This design was run with modified .lib files in place of the original ASAP7 PDK's. Gate delays, capacitances and power were changed (see the excerpt below), so these are not the results of the original ASAP7. The PDK's .lef, .gds and wire RC files are unchanged.

### src/rtl/uart_rx_fsm_if.sv
// Handshake bundle between the UART RX frame sequencer and its datapath blocks.
// master = sequencer side, slave = sampler/deserializer/checker side.
interface uart_rx_fsm_if #(
  parameter int DATA_WIDTH = 8,
  parameter int N          = 16
) ();
  localparam int EW = $clog2(N);
  localparam int BW = $clog2(DATA_WIDTH + 4);

  logic          RX_IN;
  logic          sample_valid;
  logic          strt_glitch;
  logic          par_err;
  logic          stp_err;
  logic [EW-1:0] edge_cnt;
  logic [BW-1:0] bit_cnt;
  logic          dat_samp_en;
  logic          strt_chk_en;
  logic          deser_en;
  logic          par_chk_en;
  logic          stp_chk_en;
  logic          DATA_VALID;
  logic          parity_error;
  logic          stop_error;

  modport master (
    input  RX_IN, sample_valid, strt_glitch, par_err, stp_err,
    output edge_cnt, bit_cnt, dat_samp_en, strt_chk_en, deser_en,
           par_chk_en, stp_chk_en, DATA_VALID, parity_error, stop_error
  );

  modport slave (
    output RX_IN, sample_valid, strt_glitch, par_err, stp_err,
    input  edge_cnt, bit_cnt, dat_samp_en, strt_chk_en, deser_en,
           par_chk_en, stp_chk_en, DATA_VALID, parity_error, stop_error
  );
endinterface

### src/rtl/uart_rx_fsm.sv
// UART receiver frame sequencer: start detection, edge/bit counters, per-phase
// enables, registered parity/stop error flags and a DATA_VALID pulse.
module uart_rx_fsm #(
  parameter int DATA_WIDTH = 8,
  parameter int N          = 16,
  parameter int PAR_EN     = 0
) (
  input  logic          clk,
  input  logic          rst,
  uart_rx_fsm_if.master rx_if
);
  localparam int EW = $clog2(N);
  localparam int BW = $clog2(DATA_WIDTH + 4);
  localparam logic [EW-1:0] EDGE_LAST = EW'(N - 1);
  localparam logic [BW-1:0] BIT_LAST  = BW'(DATA_WIDTH);

  typedef enum logic [2:0] {IDLE, START, DATA, PARITY, STOP, DONE} state_e;

  state_e        state_q, state_d;
  logic [EW-1:0] edge_cnt_q, edge_cnt_d;
  logic [BW-1:0] bit_cnt_q, bit_cnt_d;
  logic          parity_error_q, parity_error_d;
  logic          stop_error_q, stop_error_d;
  logic          dat_samp_en_q, dat_samp_en_d;
  logic          strt_chk_en_q, strt_chk_en_d;
  logic          deser_en_q, deser_en_d;
  logic          par_chk_en_q, par_chk_en_d;
  logic          stp_chk_en_q, stp_chk_en_d;
  logic          data_valid_q, data_valid_d;
  logic          edge_last;

  always_comb begin
    state_d        = state_q;
    edge_cnt_d     = edge_cnt_q;
    bit_cnt_d      = bit_cnt_q;
    parity_error_d = parity_error_q;
    stop_error_d   = stop_error_q;
    edge_last      = (edge_cnt_q == EDGE_LAST);

    if (state_q inside {START, DATA, PARITY, STOP}) begin
      if (edge_last) begin
        edge_cnt_d = '0;
        bit_cnt_d  = bit_cnt_q + BW'(1);
      end else begin
        edge_cnt_d = edge_cnt_q + EW'(1);
      end
    end

    unique case (state_q)
      IDLE: begin
        edge_cnt_d = '0;
        bit_cnt_d  = '0;
        if (!rx_if.RX_IN) begin
          state_d        = START;
          parity_error_d = 1'b0;
          stop_error_d   = 1'b0;
        end
      end
      START: begin
        if (rx_if.sample_valid && rx_if.strt_glitch) begin
          state_d    = IDLE;
          edge_cnt_d = '0;
          bit_cnt_d  = '0;
        end else if (edge_last) begin
          state_d = DATA;
        end
      end
      DATA: begin
        if (edge_last && bit_cnt_q == BIT_LAST)
          state_d = (PAR_EN != 0) ? PARITY : STOP;
      end
      PARITY: begin
        if (rx_if.sample_valid) parity_error_d = rx_if.par_err;
        if (edge_last) state_d = STOP;
      end
      STOP: begin
        // A sample ends the frame early; reaching the last edge without one is a timeout.
        if (rx_if.sample_valid || edge_last) begin
          state_d      = DONE;
          stop_error_d = rx_if.sample_valid ? rx_if.stp_err : 1'b1;
          edge_cnt_d   = '0;
          bit_cnt_d    = '0;
        end
      end
      DONE: begin
        edge_cnt_d = '0;
        bit_cnt_d  = '0;
        if (!rx_if.RX_IN) begin
          state_d        = START;
          parity_error_d = 1'b0;
          stop_error_d   = 1'b0;
        end else begin
          state_d = IDLE;
        end
      end
      default: state_d = IDLE;
    endcase

    // Outputs are decoded from the next state so the registered copies track state_q.
    dat_samp_en_d = state_d inside {START, DATA, PARITY, STOP};
    strt_chk_en_d = (state_d == START);
    deser_en_d    = (state_d == DATA);
    par_chk_en_d  = (state_d == PARITY);
    stp_chk_en_d  = (state_d == STOP);
    data_valid_d  = (state_d == DONE) && !parity_error_d && !stop_error_d;
  end

  always_ff @(posedge clk or posedge rst) begin
    if (rst) begin
      state_q        <= IDLE;
      edge_cnt_q     <= '0;
      bit_cnt_q      <= '0;
      parity_error_q <= 1'b0;
      stop_error_q   <= 1'b0;
      dat_samp_en_q  <= 1'b0;
      strt_chk_en_q  <= 1'b0;
      deser_en_q     <= 1'b0;
      par_chk_en_q   <= 1'b0;
      stp_chk_en_q   <= 1'b0;
      data_valid_q   <= 1'b0;
    end else begin
      state_q        <= state_d;
      edge_cnt_q     <= edge_cnt_d;
      bit_cnt_q      <= bit_cnt_d;
      parity_error_q <= parity_error_d;
      stop_error_q   <= stop_error_d;
      dat_samp_en_q  <= dat_samp_en_d;
      strt_chk_en_q  <= strt_chk_en_d;
      deser_en_q     <= deser_en_d;
      par_chk_en_q   <= par_chk_en_d;
      stp_chk_en_q   <= stp_chk_en_d;
      data_valid_q   <= data_valid_d;
    end
  end

  assign rx_if.edge_cnt     = edge_cnt_q;
  assign rx_if.bit_cnt      = bit_cnt_q;
  assign rx_if.dat_samp_en  = dat_samp_en_q;
  assign rx_if.strt_chk_en  = strt_chk_en_q;
  assign rx_if.deser_en     = deser_en_q;
  assign rx_if.par_chk_en   = par_chk_en_q;
  assign rx_if.stp_chk_en   = stp_chk_en_q;
  assign rx_if.DATA_VALID   = data_valid_q;
  assign rx_if.parity_error = parity_error_q;
  assign rx_if.stop_error   = stop_error_q;
endmodule

### src/flat_wrapper.sv
// flat-port wrapper written by rule: the top's interface ports become plain ports
module uart_rx_fsm_flat 
#(
  parameter int DATA_WIDTH = 8,
  parameter int N          = 16,
  parameter int PAR_EN     = 0
)
  (clk, rst, rx_if_RX_IN, rx_if_sample_valid, rx_if_strt_glitch, rx_if_par_err, rx_if_stp_err, rx_if_edge_cnt, rx_if_bit_cnt, rx_if_dat_samp_en, rx_if_strt_chk_en, rx_if_deser_en, rx_if_par_chk_en, rx_if_stp_chk_en, rx_if_DATA_VALID, rx_if_parity_error, rx_if_stop_error);
  uart_rx_fsm_if #(.DATA_WIDTH(DATA_WIDTH), .N(N)) rx_if_i ();
  input  logic clk;
  input  logic rst;
  input wire logic [$bits(rx_if_i.RX_IN)-1:0] rx_if_RX_IN;
  input wire logic [$bits(rx_if_i.sample_valid)-1:0] rx_if_sample_valid;
  input wire logic [$bits(rx_if_i.strt_glitch)-1:0] rx_if_strt_glitch;
  input wire logic [$bits(rx_if_i.par_err)-1:0] rx_if_par_err;
  input wire logic [$bits(rx_if_i.stp_err)-1:0] rx_if_stp_err;
  output wire logic [$bits(rx_if_i.edge_cnt)-1:0] rx_if_edge_cnt;
  output wire logic [$bits(rx_if_i.bit_cnt)-1:0] rx_if_bit_cnt;
  output wire logic [$bits(rx_if_i.dat_samp_en)-1:0] rx_if_dat_samp_en;
  output wire logic [$bits(rx_if_i.strt_chk_en)-1:0] rx_if_strt_chk_en;
  output wire logic [$bits(rx_if_i.deser_en)-1:0] rx_if_deser_en;
  output wire logic [$bits(rx_if_i.par_chk_en)-1:0] rx_if_par_chk_en;
  output wire logic [$bits(rx_if_i.stp_chk_en)-1:0] rx_if_stp_chk_en;
  output wire logic [$bits(rx_if_i.DATA_VALID)-1:0] rx_if_DATA_VALID;
  output wire logic [$bits(rx_if_i.parity_error)-1:0] rx_if_parity_error;
  output wire logic [$bits(rx_if_i.stop_error)-1:0] rx_if_stop_error;
  assign rx_if_i.RX_IN = rx_if_RX_IN;
  assign rx_if_i.sample_valid = rx_if_sample_valid;
  assign rx_if_i.strt_glitch = rx_if_strt_glitch;
  assign rx_if_i.par_err = rx_if_par_err;
  assign rx_if_i.stp_err = rx_if_stp_err;
  assign rx_if_edge_cnt = rx_if_i.edge_cnt;
  assign rx_if_bit_cnt = rx_if_i.bit_cnt;
  assign rx_if_dat_samp_en = rx_if_i.dat_samp_en;
  assign rx_if_strt_chk_en = rx_if_i.strt_chk_en;
  assign rx_if_deser_en = rx_if_i.deser_en;
  assign rx_if_par_chk_en = rx_if_i.par_chk_en;
  assign rx_if_stp_chk_en = rx_if_i.stp_chk_en;
  assign rx_if_DATA_VALID = rx_if_i.DATA_VALID;
  assign rx_if_parity_error = rx_if_i.parity_error;
  assign rx_if_stop_error = rx_if_i.stop_error;
  uart_rx_fsm #(.DATA_WIDTH(DATA_WIDTH), .N(N), .PAR_EN(PAR_EN)) u_core (.clk(clk), .rst(rst), .rx_if(rx_if_i));
endmodule
### config.mk
export PLATFORM = asap7
export DESIGN_NAME = uart_rx_fsm_flat
export DESIGN_NICKNAME = d
export VERILOG_FILES = /design/src/rtl/uart_rx_fsm_if.sv /design/src/rtl/uart_rx_fsm.sv /design/src/flat_wrapper.sv
export SDC_FILE = /design/constraint.sdc
export NUM_CORES = 1
export LEC_CHECK = 0
export ABC_AREA = 1
export BUFFER_PORTS_ARGS = -buffer_cell BUFx2_ASAP7_75t_R
export CORE_UTILIZATION = 42
export CORNER = TC
export DETAILED_ROUTE_END_ITERATION = 7
export SYNTH_ARGS = -nofsm -noshare
export SYNTH_HDL_FRONTEND = slang
export SYNTH_SLANG_ARGS = --single-unit
export TC_NLDM_LIB_FILES = /design/modified/asap7sc7p5t_AO_RVT_TT_nldm_211120.lib /design/modified/asap7sc7p5t_INVBUF_RVT_TT_nldm_220122.lib /design/modified/asap7sc7p5t_OA_RVT_TT_nldm_211120.lib /design/modified/asap7sc7p5t_SIMPLE_RVT_TT_nldm_211120.lib /design/modified/asap7sc7p5t_SEQ_RVT_TT_nldm_220123.lib
### constraint.sdc
# times in ps, capacitances in fF
create_clock -name clk -period 380 [get_ports clk]
set_input_delay 38 -clock clk [delete_from_list [all_inputs] [get_ports clk]]
set_output_delay 38 -clock clk [all_outputs]
set_load 10 [all_outputs]
### asap7_excerpts/config.mk
# From asap7/config.mk (excerpt)
# A value set with ?= is a default, which the design's own settings replace.
export DONT_USE_CELLS          = *x1p*_ASAP7* *xp*_ASAP7*
export DONT_USE_CELLS          += SDF* ICG*
export IO_PLACER_H             ?= M4
export IO_PLACER_V             ?= M5
export MIN_ROUTING_LAYER       ?= M2
export MIN_CLK_ROUTING_LAYER   ?= M4
export MAX_ROUTING_LAYER       ?= M7
### asap7_excerpts/tech.lef
# From asap7/lef/asap7_tech_1x_201209.lef (excerpt)
LAYER M2
  TYPE ROUTING ;
  DIRECTION HORIZONTAL ;
  WIDTH 0.018 ;
  PITCH 0.045 0.036 ;
END M2
LAYER M3
  TYPE ROUTING ;
  DIRECTION VERTICAL ;
  PITCH 0.036 ;
  WIDTH 0.018 ;
END M3
LAYER M4
  TYPE ROUTING ;
  DIRECTION HORIZONTAL ;
  PITCH 0.048 ;
  WIDTH 0.024 ;
END M4
LAYER M5
  TYPE ROUTING ;
  DIRECTION VERTICAL ;
  PITCH 0.048 ;
  WIDTH 0.024 ;
END M5
LAYER M6
  TYPE ROUTING ;
  DIRECTION HORIZONTAL ;
  PITCH 0.064 ;
  WIDTH 0.032 ;
END M6
LAYER M7
  TYPE ROUTING ;
  DIRECTION VERTICAL ;
  PITCH 0.064 ;
  WIDTH 0.032 ;
  TYPE ROUTING ;
  DIRECTION VERTICAL ;
END M7
# From asap7/lef/asap7sc7p5t_28_R_1x_220121a.lef (excerpt)
SITE asap7sc7p5t
  CLASS CORE ;
  SIZE 0.054 BY 0.270 ;
END asap7sc7p5t
### asap7_excerpts/setRC.tcl
# From asap7/setRC.tcl (excerpt)
# Resistance in kohm and capacitance in fF, per um of wire. Final timing uses extracted values instead.
set_layer_rc -layer M2 -resistance 4.62311E-02 -capacitance 1.84542E-01
set_layer_rc -layer M3 -resistance 3.63251E-02 -capacitance 1.53955E-01
set_layer_rc -layer M4 -resistance 2.03083E-02 -capacitance 1.89434E-01
set_layer_rc -layer M5 -resistance 1.93005E-02 -capacitance 1.71593E-01
set_layer_rc -layer M6 -resistance 1.18619E-02 -capacitance 1.76146E-01
set_layer_rc -layer M7 -resistance 1.25311E-02 -capacitance 1.47030E-01
set_wire_rc -signal -resistance 3.23151E-02 -capacitance 1.73323E-01
set_wire_rc -clock -resistance 5.13971E-02 -capacitance 1.44549E-01
### asap7_excerpts/modified/cells.lib
/* modified .lib (not the original values) */
/* Excerpt of the modified library that the flow read. Cells: for some kinds of gate, the type with
   the most total area after synthesis. It also covers part of the worst setup path after synthesis.
   Delay tables are given for some arcs of that path, cut to the rows and columns near its slews and
   loads. Where several tables fit an arc's edges, the slowest sets its delay; tables that set no
   delay on this path are left out. Further tables are examples, with their first few index points
   only. All files have the units and conditions of the first. Everything else is left out. */
/* /design/modified/asap7sc7p5t_AO_RVT_TT_nldm_211120.lib (modified) */
library (asap7sc7p5t_AO_RVT_TT_nldm_211120) {
  delay_model : table_lookup;
  capacitive_load_unit (1,ff);
  leakage_power_unit : "1pW";
  time_unit : "1ps";
  voltage_unit : "1V";
  input_threshold_pct_fall : 50;
  input_threshold_pct_rise : 50;
  nom_voltage : 0.7;
  output_threshold_pct_fall : 50;
  output_threshold_pct_rise : 50;
  slew_lower_threshold_pct_fall : 10;
  slew_lower_threshold_pct_rise : 10;
  slew_upper_threshold_pct_fall : 90;
  slew_upper_threshold_pct_rise : 90;
  lu_table_template (delay_template_7x7_x1) {
    variable_1 : input_net_transition;
    variable_2 : total_output_net_capacitance;
  }
  cell (AO21x1_ASAP7_75t_R) {
    area : 0.08748;
    leakage_power () {
      value : 200.199;
    }
    pin (Y) {
      direction : output;
      function : "(A1 * A2) + (B)";
      timing () {
        related_pin : "A1";
        timing_sense : positive_unate;
        timing_type : combinational;
        cell_rise (delay_template_7x7_x1) {
          index_1 ("5, 10");
          index_2 ("0.72, 1.44");
          values ( \
            "15.3139, 18.3197", \
            "16.3315, 19.3358" \
          );
        }
      }
    }
    pin (A1) {
      direction : input;
      capacitance : 0.467061;
      rise_capacitance : 0.467061;
      fall_capacitance : 0.459882;
    }
    pin (A2) {
      direction : input;
      capacitance : 0.478817;
      rise_capacitance : 0.478817;
      fall_capacitance : 0.478472;
    }
    pin (B) {
      direction : input;
      capacitance : 0.479419;
      rise_capacitance : 0.474188;
      fall_capacitance : 0.479419;
    }
  }
}
/* /design/modified/asap7sc7p5t_INVBUF_RVT_TT_nldm_220122.lib (modified) */
library (asap7sc7p5t_INVBUF_RVT_TT_nldm_211120) {
  lu_table_template (delay_template_7x7_x1) {
    variable_1 : input_net_transition;
    variable_2 : total_output_net_capacitance;
  }
  power_lut_template (power_template_7x7_x1) {
    variable_1 : input_transition_time;
    variable_2 : total_output_net_capacitance;
  }
  cell (BUFx6f_ASAP7_75t_R) {
    area : 0.1458;
    leakage_power () {
      value : 458.385;
    }
    pin (Y) {
      direction : output;
      function : "A";
      timing () {
        related_pin : "A";
        timing_sense : positive_unate;
        timing_type : combinational;
        cell_rise (delay_template_7x7_x1) {
          index_1 ("5, 10");
          index_2 ("2.88, 5.76, 11.52");
          values ( \
            "7.19756, 8.3841, 10.4678", \
            "8.04575, 9.22984, 11.3165" \
          );
        }
      }
    }
    pin (A) {
      direction : input;
      capacitance : 0.962296;
      rise_capacitance : 0.961352;
      fall_capacitance : 0.962296;
    }
  }
  cell (INVx1_ASAP7_75t_R) {
    area : 0.04374;
    leakage_power () {
      value : 69.576;
    }
    pin (Y) {
      direction : output;
      function : "!A";
      internal_power () {
        related_pin : "A";
        rise_power (power_template_7x7_x1) {
          index_1 ("5, 10, 20");
          index_2 ("0.72, 1.44");
          values ( \
            "0.11185, 0.114776", \
            "0.106938, 0.109699", \
            "0.105216, 0.106961" \
          );
        }
      }
    }
    pin (A) {
      direction : input;
      capacitance : 0.731515;
      rise_capacitance : 0.731515;
      fall_capacitance : 0.731183;
    }
  }
  cell (INVx4_ASAP7_75t_R) {
    area : 0.08748;
    pin (Y) {
      direction : output;
      function : "!A";
      timing () {
        related_pin : "A";
        timing_sense : negative_unate;
        timing_type : combinational;
        cell_fall (delay_template_7x7_x1) {
          index_1 ("5, 10");
          index_2 ("2.88, 5.76");
          values ( \
            "3.23337, 4.57626", \
            "4.14047, 5.55927" \
          );
        }
      }
    }
    pin (A) {
      direction : input;
      capacitance : 2.75701;
      rise_capacitance : 2.7566;
      fall_capacitance : 2.75701;
    }
  }
}
/* /design/modified/asap7sc7p5t_OA_RVT_TT_nldm_211120.lib (modified) */
library (asap7sc7p5t_OA_RVT_TT_nldm_211120) {
  lu_table_template (delay_template_7x7_x1) {
    variable_1 : input_net_transition;
    variable_2 : total_output_net_capacitance;
  }
  power_lut_template (power_template_7x7_x1) {
    variable_1 : input_transition_time;
    variable_2 : total_output_net_capacitance;
  }
  cell (OAI21x1_ASAP7_75t_R) {
    area : 0.11664;
    leakage_power () {
      value : 337.605;
    }
    pin (Y) {
      direction : output;
      function : "(!A1 * !A2) + (!B)";
      timing () {
        related_pin : "B";
        timing_sense : negative_unate;
        timing_type : combinational;
        when : "(!A1 * A2)";
        cell_fall (delay_template_7x7_x1) {
          index_1 ("5, 10, 20, 40");
          index_2 ("0.72, 1.44");
          values ( \
            "4.60737, 5.82114", \
            "5.49663, 6.6542", \
            "6.95408, 8.40353", \
            "8.94796, 10.8884" \
          );
        }
      }
      internal_power () {
        related_pin : "B";
        when : "(!A1 * A2)";
        rise_power (power_template_7x7_x1) {
          index_1 ("5, 10, 20");
          index_2 ("0.72, 1.44");
          values ( \
            "0.21761, 0.219948", \
            "0.211272, 0.215505", \
            "0.208517, 0.209754" \
          );
        }
      }
    }
    pin (A1) {
      direction : input;
      capacitance : 1.01228;
      rise_capacitance : 1.01228;
      fall_capacitance : 0.998316;
    }
    pin (A2) {
      direction : input;
      capacitance : 0.866772;
      rise_capacitance : 0.866772;
      fall_capacitance : 0.866704;
    }
    pin (B) {
      direction : input;
      capacitance : 1.13813;
      rise_capacitance : 1.13618;
      fall_capacitance : 1.13813;
    }
  }
}
/* /design/modified/asap7sc7p5t_SIMPLE_RVT_TT_nldm_211120.lib (modified) */
library (asap7sc7p5t_SIMPLE_RVT_TT_nldm_211120) {
  lu_table_template (delay_template_7x7_x1) {
    variable_1 : input_net_transition;
    variable_2 : total_output_net_capacitance;
  }
  cell (AND3x1_ASAP7_75t_R) {
    area : 0.08748;
    leakage_power () {
      value : 192.452;
    }
    pin (Y) {
      direction : output;
      function : "(A * B * C)";
      timing () {
        related_pin : "C";
        timing_sense : positive_unate;
        timing_type : combinational;
        cell_rise (delay_template_7x7_x1) {
          index_1 ("10, 20");
          index_2 ("0.72, 1.44, 2.88");
          values ( \
            "12.1422, 14.0134, 17.2439", \
            "13.0179, 14.8841, 18.1069" \
          );
        }
      }
    }
    pin (A) {
      direction : input;
      capacitance : 0.501292;
      rise_capacitance : 0.500737;
      fall_capacitance : 0.501292;
    }
    pin (B) {
      direction : input;
      capacitance : 0.470063;
      rise_capacitance : 0.470063;
      fall_capacitance : 0.459936;
    }
    pin (C) {
      direction : input;
      capacitance : 0.469446;
      rise_capacitance : 0.469446;
      fall_capacitance : 0.458385;
    }
  }
  cell (NAND2x2_ASAP7_75t_R) {
    area : 0.1458;
    leakage_power () {
      value : 417.859;
    }
    pin (Y) {
      direction : output;
      function : "(!A) + (!B)";
      timing () {
        related_pin : "B";
        timing_sense : negative_unate;
        timing_type : combinational;
        cell_rise (delay_template_7x7_x1) {
          index_1 ("5, 10");
          index_2 ("1.44, 2.88, 5.76");
          values ( \
            "6.93235, 9.42638, 14.2409", \
            "8.33895, 10.81, 15.5701" \
          );
        }
      }
    }
    pin (A) {
      direction : input;
      capacitance : 2.26802;
      rise_capacitance : 2.26802;
      fall_capacitance : 2.1801;
    }
    pin (B) {
      direction : input;
      capacitance : 2.40663;
      rise_capacitance : 2.40501;
      fall_capacitance : 2.40663;
    }
  }
  cell (NOR2x1_ASAP7_75t_R) {
    area : 0.08748;
    leakage_power () {
      value : 105.861;
    }
    pin (Y) {
      direction : output;
      function : "(!A * !B)";
      timing () {
        related_pin : "B";
        timing_sense : negative_unate;
        timing_type : combinational;
        cell_rise (delay_template_7x7_x1) {
          index_1 ("5, 10, 20");
          index_2 ("0.72, 1.44, 2.88, 5.76");
          values ( \
            "6.32935, 8.59543, 12.9881, 21.5948", \
            "7.47936, 9.80164, 14.1467, 22.798", \
            "9.45398, 12.1854, 16.6497, 25.3305" \
          );
        }
      }
    }
    pin (A) {
      direction : input;
      capacitance : 1.13154;
      rise_capacitance : 1.08903;
      fall_capacitance : 1.13154;
    }
    pin (B) {
      direction : input;
      capacitance : 1.14941;
      rise_capacitance : 1.14941;
      fall_capacitance : 1.14662;
    }
  }
  cell (OR2x2_ASAP7_75t_R) {
    area : 0.08748;
    leakage_power () {
      value : 237.294;
    }
    pin (Y) {
      direction : output;
      function : "(A) + (B)";
      timing () {
        related_pin : "B";
        timing_sense : positive_unate;
        timing_type : combinational;
        cell_fall (delay_template_7x7_x1) {
          index_1 ("20, 40");
          index_2 ("2.88, 5.76");
          values ( \
            "19.985, 23.6894", \
            "23.8822, 27.6056" \
          );
        }
      }
    }
    pin (A) {
      direction : input;
      capacitance : 0.623262;
      rise_capacitance : 0.609413;
      fall_capacitance : 0.623262;
    }
    pin (B) {
      direction : input;
      capacitance : 0.64054;
      rise_capacitance : 0.64054;
      fall_capacitance : 0.639058;
    }
  }
  cell (TIEHIx1_ASAP7_75t_R) {
    area : 0.04374;
    leakage_power () {
      value : 1.29771;
    }
    pin (H) {
      direction : output;
      function : "1";
    }
  }
}
/* /design/modified/asap7sc7p5t_SEQ_RVT_TT_nldm_220123.lib (modified) */
library (asap7sc7p5t_SEQ_RVT_TT_nldm_220123) {
  lu_table_template (delay_template_7x7) {
    variable_1 : input_net_transition;
    variable_2 : total_output_net_capacitance;
  }
  power_lut_template (passive_power_template_7x1) {
    variable_1 : input_transition_time;
  }
  cell (DFFASRHQNx1_ASAP7_75t_R) {
    area : 0.37908;
    leakage_power () {
      value : 464.574;
    }
    pin (QN) {
      direction : output;
      function : "IQN";
      timing () {
        related_pin : "CLK";
        timing_sense : non_unate;
        timing_type : rising_edge;
        cell_fall (delay_template_7x7) {
          index_1 ("5, 10");
          index_2 ("2.88, 5.76");
          values ( \
            "43.0183, 51.613", \
            "44.1251, 52.7197" \
          );
        }
      }
    }
    pin (CLK) {
      direction : input;
      capacitance : 0.398093;
      rise_capacitance : 0.398093;
      fall_capacitance : 0.396543;
      internal_power () {
        when : "(!D * !RESETN * !SETN * !QN)";
        rise_power (passive_power_template_7x1) {
          index_1 ("5, 10, 20");
          values ( \
            "0.19225, 0.190158, 0.186644" \
          );
        }
      }
    }
    pin (D) {
      direction : input;
      capacitance : 0.483044;
      rise_capacitance : 0.483044;
      fall_capacitance : 0.480529;
    }
    pin (RESETN) {
      direction : input;
      capacitance : 0.636219;
      rise_capacitance : 0.636219;
      fall_capacitance : 0.634099;
    }
    pin (SETN) {
      direction : input;
      capacitance : 0.928327;
      rise_capacitance : 0.926426;
      fall_capacitance : 0.928327;
    }
    ff (IQN,IQNN) {
      clear : "!SETN";
      clocked_on : "CLK";
      next_state : "!D";
      preset : "!RESETN";
    }
  }
}
(results with the modified .lib)
# --- The excerpt's cells in the synthesized netlist ---
synth_cell_usage:
  columns: ["lib_cell", "count", "total_area_um2"]
  rows:
  - ["DFFASRHQNx1", 19, 7.203]
  - ["OAI21x1", 18, 2.100]
  - ["INVx1", 29, 1.268]
  - ["AND3x1", 11, 0.962]
  - ["NAND2x2", 5, 0.729]
  - ["BUFx6f", 4, 0.583]
  - ["NOR2x1", 6, 0.525]
  - ["AO21x1", 4, 0.350]
  - ["INVx4", 2, 0.175]
  - ["OR2x2", 2, 0.175]
  - ["TIEHIx1", 1, 0.044]
  - ["types not in the excerpt (11)", 35, 3.353]
  - ["all cells", 136, 17.467]

# --- Worst setup path after synthesis, arc by arc ---
# Ideal clock, no wire load.
synth_path_start:
  path_kind: "register -> register"
  launch_clock_arrival_ps: 0.0
synth_arcs:
  columns: ["lib_cell", "pins", "edge_in_out", "input_slew_ps", "fanout", "load_fF", "arc_delay_ps", "out_arrival_ps"]
  rows:
  - ["DFFASRHQNx1", "CLK->QN", "rise->fall", 0.0, 4, 4.82, 47.7, 47.7]
  - ["OR2x2", "B->Y", "fall->fall", 32.3, 3, 2.99, 22.5, 70.2]
  - ["OAI21x1", "A1->Y", "fall->rise", 10.9, 1, 1.14, 7.7, 78.0]
  - ["OAI21x1", "B->Y", "rise->fall", 10.1, 1, 1.15, 6.2, 84.2]
  - ["NOR2x1", "B->Y", "fall->rise", 7.8, 3, 2.35, 12.0, 96.2]
  - ["AND3x1", "C->Y", "rise->rise", 19.0, 1, 0.96, 13.6, 109.7]
  - ["BUFx6f", "A->Y", "rise->rise", 7.4, 2, 3.24, 7.8, 117.5]
  - ["INVx4", "A->Y", "rise->fall", 4.5, 1, 2.41, 2.9, 120.4]
  - ["NAND2x2", "B->Y", "fall->rise", 3.1, 1, 0.48, 4.7, 125.2]
synth_capture:
  t_arrival_ps: 125.2
  required_ps: 368.1
  slack_ps: 242.9

(results with the modified .lib)
==> summary.md <==
| Metric | Value |
|---|---|
| Remaining DRCs | 0 |
| Largest fanout on the critical path | 7 |
| I/O pin cnt | 23 |
| Layout Nets | approximately 180 |
| Full die area | between 70 and 80 um2 |
| Hold Slack | roughly 29 ps |
| Startpoint types | flip-flop |
| Comb pwr share | 58.5% |
| Via Count | roughly 1200 |
| Library cells used by synthesis | 22 |
| Initial DRC count | 12 |
| Worst-Skew Late Latency | 22 ps |
| Final period demand of the worst path | 154.0 ps |
| Starting Density | approximately 44% |
| Diodes inserted | 0 |
| Arrival time at the worst endpoint | 166 ps |
| Post-detailed-routing wire length | 285 um |
| Critical path capture point type | flip-flop |
| # fillers | roughly 240 |
| Post-DRT Antenna Nets | 0 |
| Tcrit/Tclk final | 40.54% |
| Core area | 39.57 um2 |
| Clock share of power | 13.4% |
| Fraction of layout cells with a size suffix above 1 | about a third |
| Max cap viols | 0 |
| Cell accounting for the most synthesized area | DFFASRHQNx1 |
| Int Power | 0.07243 mW |
| Clk buf depth | 2 |
| Area contributors post-synth | DFFASRHQNx1, OAI21x1, INVx1 |
| First-pass GRT wire length | 482 um |
| Setup TNS | 0 ps |
| WL per Instance | 1.284 um |
| CTS tree | built |
| Final Setup Violations | 0 |
| Area occupied by multi-input gates | slightly below 8 um2 |
| Post-CTS sizing | 0 |
| Maximum clock rate | 6492 MHz |
| Tightest Pin Transition | 85.58 ps |
| Total gr overflow | 0 |
| Largest net degree at the start of global routing | 20 |
| H-tree levels | 1 |
| Status | finished, final reports clean |
| Hold WC Path Type | in -> reg |
| GP Congestion | 0.4752 |
| Sw Share | 60.26% |
| Maximum ir drop on the vdd rail | 2.024 mV |
| DRT Pass-1 Iters | 2 |
| Slew Viols, Final | 0 |
| Synth Cell Area | 17.47 um2 |
| RSZ-0062 raised after global routing | no |
| Worst slew margin | 73.26% |
| Commonest non-fill, non-tap cells in the layout | INVx1, BUFx2, DFFASRHQNx1, TIEHIx1, OAI21x1 |
| Static Leak | 26.61 nW |
| Mean Syn Cell Area | approximately 0.13 um2 |
| Vias in the first global route | 1154 |
| Port bufs | 22 |
| Hpwl dp | between 200 and 250 um |
| Storage element area | just over 7 um2 |
| Reg power frac | 28.1% |
| Seq cells post-synth | 19 |
| Final hold viol count | 0 |
| Worst Path Required | 392 ps |
| # rows | 23 |
| Switch Pwr | 0.1099 mW |
| Die Wd | 8.448 um |
| Worst slack at placement | 226.9 ps |
| Cells after Synth | 136 |
| Critical path class | reg -> reg |
| Vias per inst | about 5.2 |
| Die H | 8.448 um |
| Synth-to-Final Area Change | 19.61% |
| Root Driver | BUFx2 |
| CTS Hold Bufs | 0 |
| Clock transition at path regs | roughly 17 ps |
| Synth top area share | 41.24% |
| Total CTS buffers | 3 |
| Clock sink count | 19 |
| Synth warnings | 1 |
| P per Cell Area | 8727 nW/um2 |
| GR Util All Layers | under 10% |
| Most common cell after layout, fill and taps aside | INVx1 |
| Final WS setup | roughly 230 ps |
| Postcts setup bufs | 0 |
| Sequential-to-total area share from yosys stat | 41.24% |
| Clock Skew | 2.130 ps |
-- critical path, stage by stage (launching register included) --
cell and delay [ps]:
DFFASRHQNx1 56, INVx4 10, AO21x1 17, OAI21x1 14, NAND2x2 18, INVx2 7
NAND2x1 7, AND3x2 13
-- routing by layer --
metal / track usage (%) / wire [um] / vias to the layer above
M6: 0 / 0 / 0
M2: 11.11 / 108 / 626
M7: 0 / 0 / -
M3: 11.21 / 144 / 38
M5: 2.520 / 15 / 0
M1: - / - / 471
M4: 1.861 / 16 / 20
-- synth_stat cells --
master       count
NAND2x1          6
AO21x1           4
NOR2x2           3
INVx2            5
NOR2x1           6
AND3x1          11
INVx1           29
OA21x2           3
INVx3            1
AND3x2           2
OR2x2            2
OR3x1            1
AOI21x1          2
BUFx6f           4
NAND2x2          5
DFFASRHQNx1     19
TIEHIx1          1
OAI21x1         18
AND4x1           2
AND2x4           2
INVx4            2
AND2x2           8
-- layout make-up --
type / count / share of cell area (%)
multi-input combinational: 75 / 37.47
sequential: 19 / 34.47
inverter: 37 / 8.653
timing repair buffer: 22 / 7.676
tap: 46 / 6.420
tie: 19 / 3.978
clock buffer: 3 / 1.047
clock inverter: 1 / 0.2791
-- final timing paths --
check                                              startpoint                                  end  slack, ps  cells past startpoint
min                                        rx_if_sample_valid  u_core.rx_if.parity_error$_DFF_PP0_         29                      3
max reg2reg                       u_core.state_q[2]$_DFF_PP0_   u_core.rx_if.edge_cnt[2]$_DFF_PP0_        226                      7
max in group asynchronous                                 rst   u_core.rx_if.edge_cnt[3]$_DFF_PP0_        329                      2
min reg2reg                u_core.rx_if.edge_cnt[3]$_DFF_PP0_   u_core.rx_if.edge_cnt[3]$_DFF_PP0_         44                      2
max                               u_core.state_q[2]$_DFF_PP0_   u_core.rx_if.edge_cnt[2]$_DFF_PP0_        226                      7
min in group asynchronous                                 rst   u_core.rx_if.strt_chk_en$_DFF_PP0_         35                      2
-- flip-flops by register name, indices dropped and copies added (netlist names) --
signal / cells
u_core.rx_if.bit_cnt: 4
u_core.state_q: 3
u_core.rx_if.dat_samp_en: 1
u_core.rx_if.strt_chk_en: 1
u_core.rx_if.DATA_VALID: 1
u_core.rx_if.edge_cnt: 4
u_core.rx_if.parity_error: 1
u_core.rx_if.deser_en: 1
u_core.rx_if.stp_chk_en: 1
u_core.rx_if.par_chk_en: 1
u_core.rx_if.stop_error: 1
-- power groups by stage --
stage	clock network [mW]	logic (mW)	registers, mW
CTS	0.0252	0.108	0.0512
global route	0.0261	0.112	0.0516
global placement	0	0.107	0.0515
detailed placement	0	0.107	0.0519
finish	0.0245	0.107	0.0512
floorplan	0	0.103	0.0459
-- stage by stage --
step                util (%)  power (mW)  instance area, um2  std cells
floorplan                  -      0.1493               18.25        154
global placement       52.10      0.1585               20.62        218
detailed placement     52.10      0.1591               20.62        218
CTS                    52.80      0.1840               20.89        222
global route           52.80      0.1902               20.89        222
finish                 52.80      0.1823               20.89        222
-- cell families (layout without fill, tap and decap cells) --
group	after synthesis	in the layout	synth area share (%)
buffers and inverters	41	63	13.69
DFF	19	19	41.24
AOI/OAI and AO/OA	27	27	17.11
other	1	19	0.2504
and+or+nand+nor	48	48	27.71
Note: power is estimated with default switching activity, not from simulation.
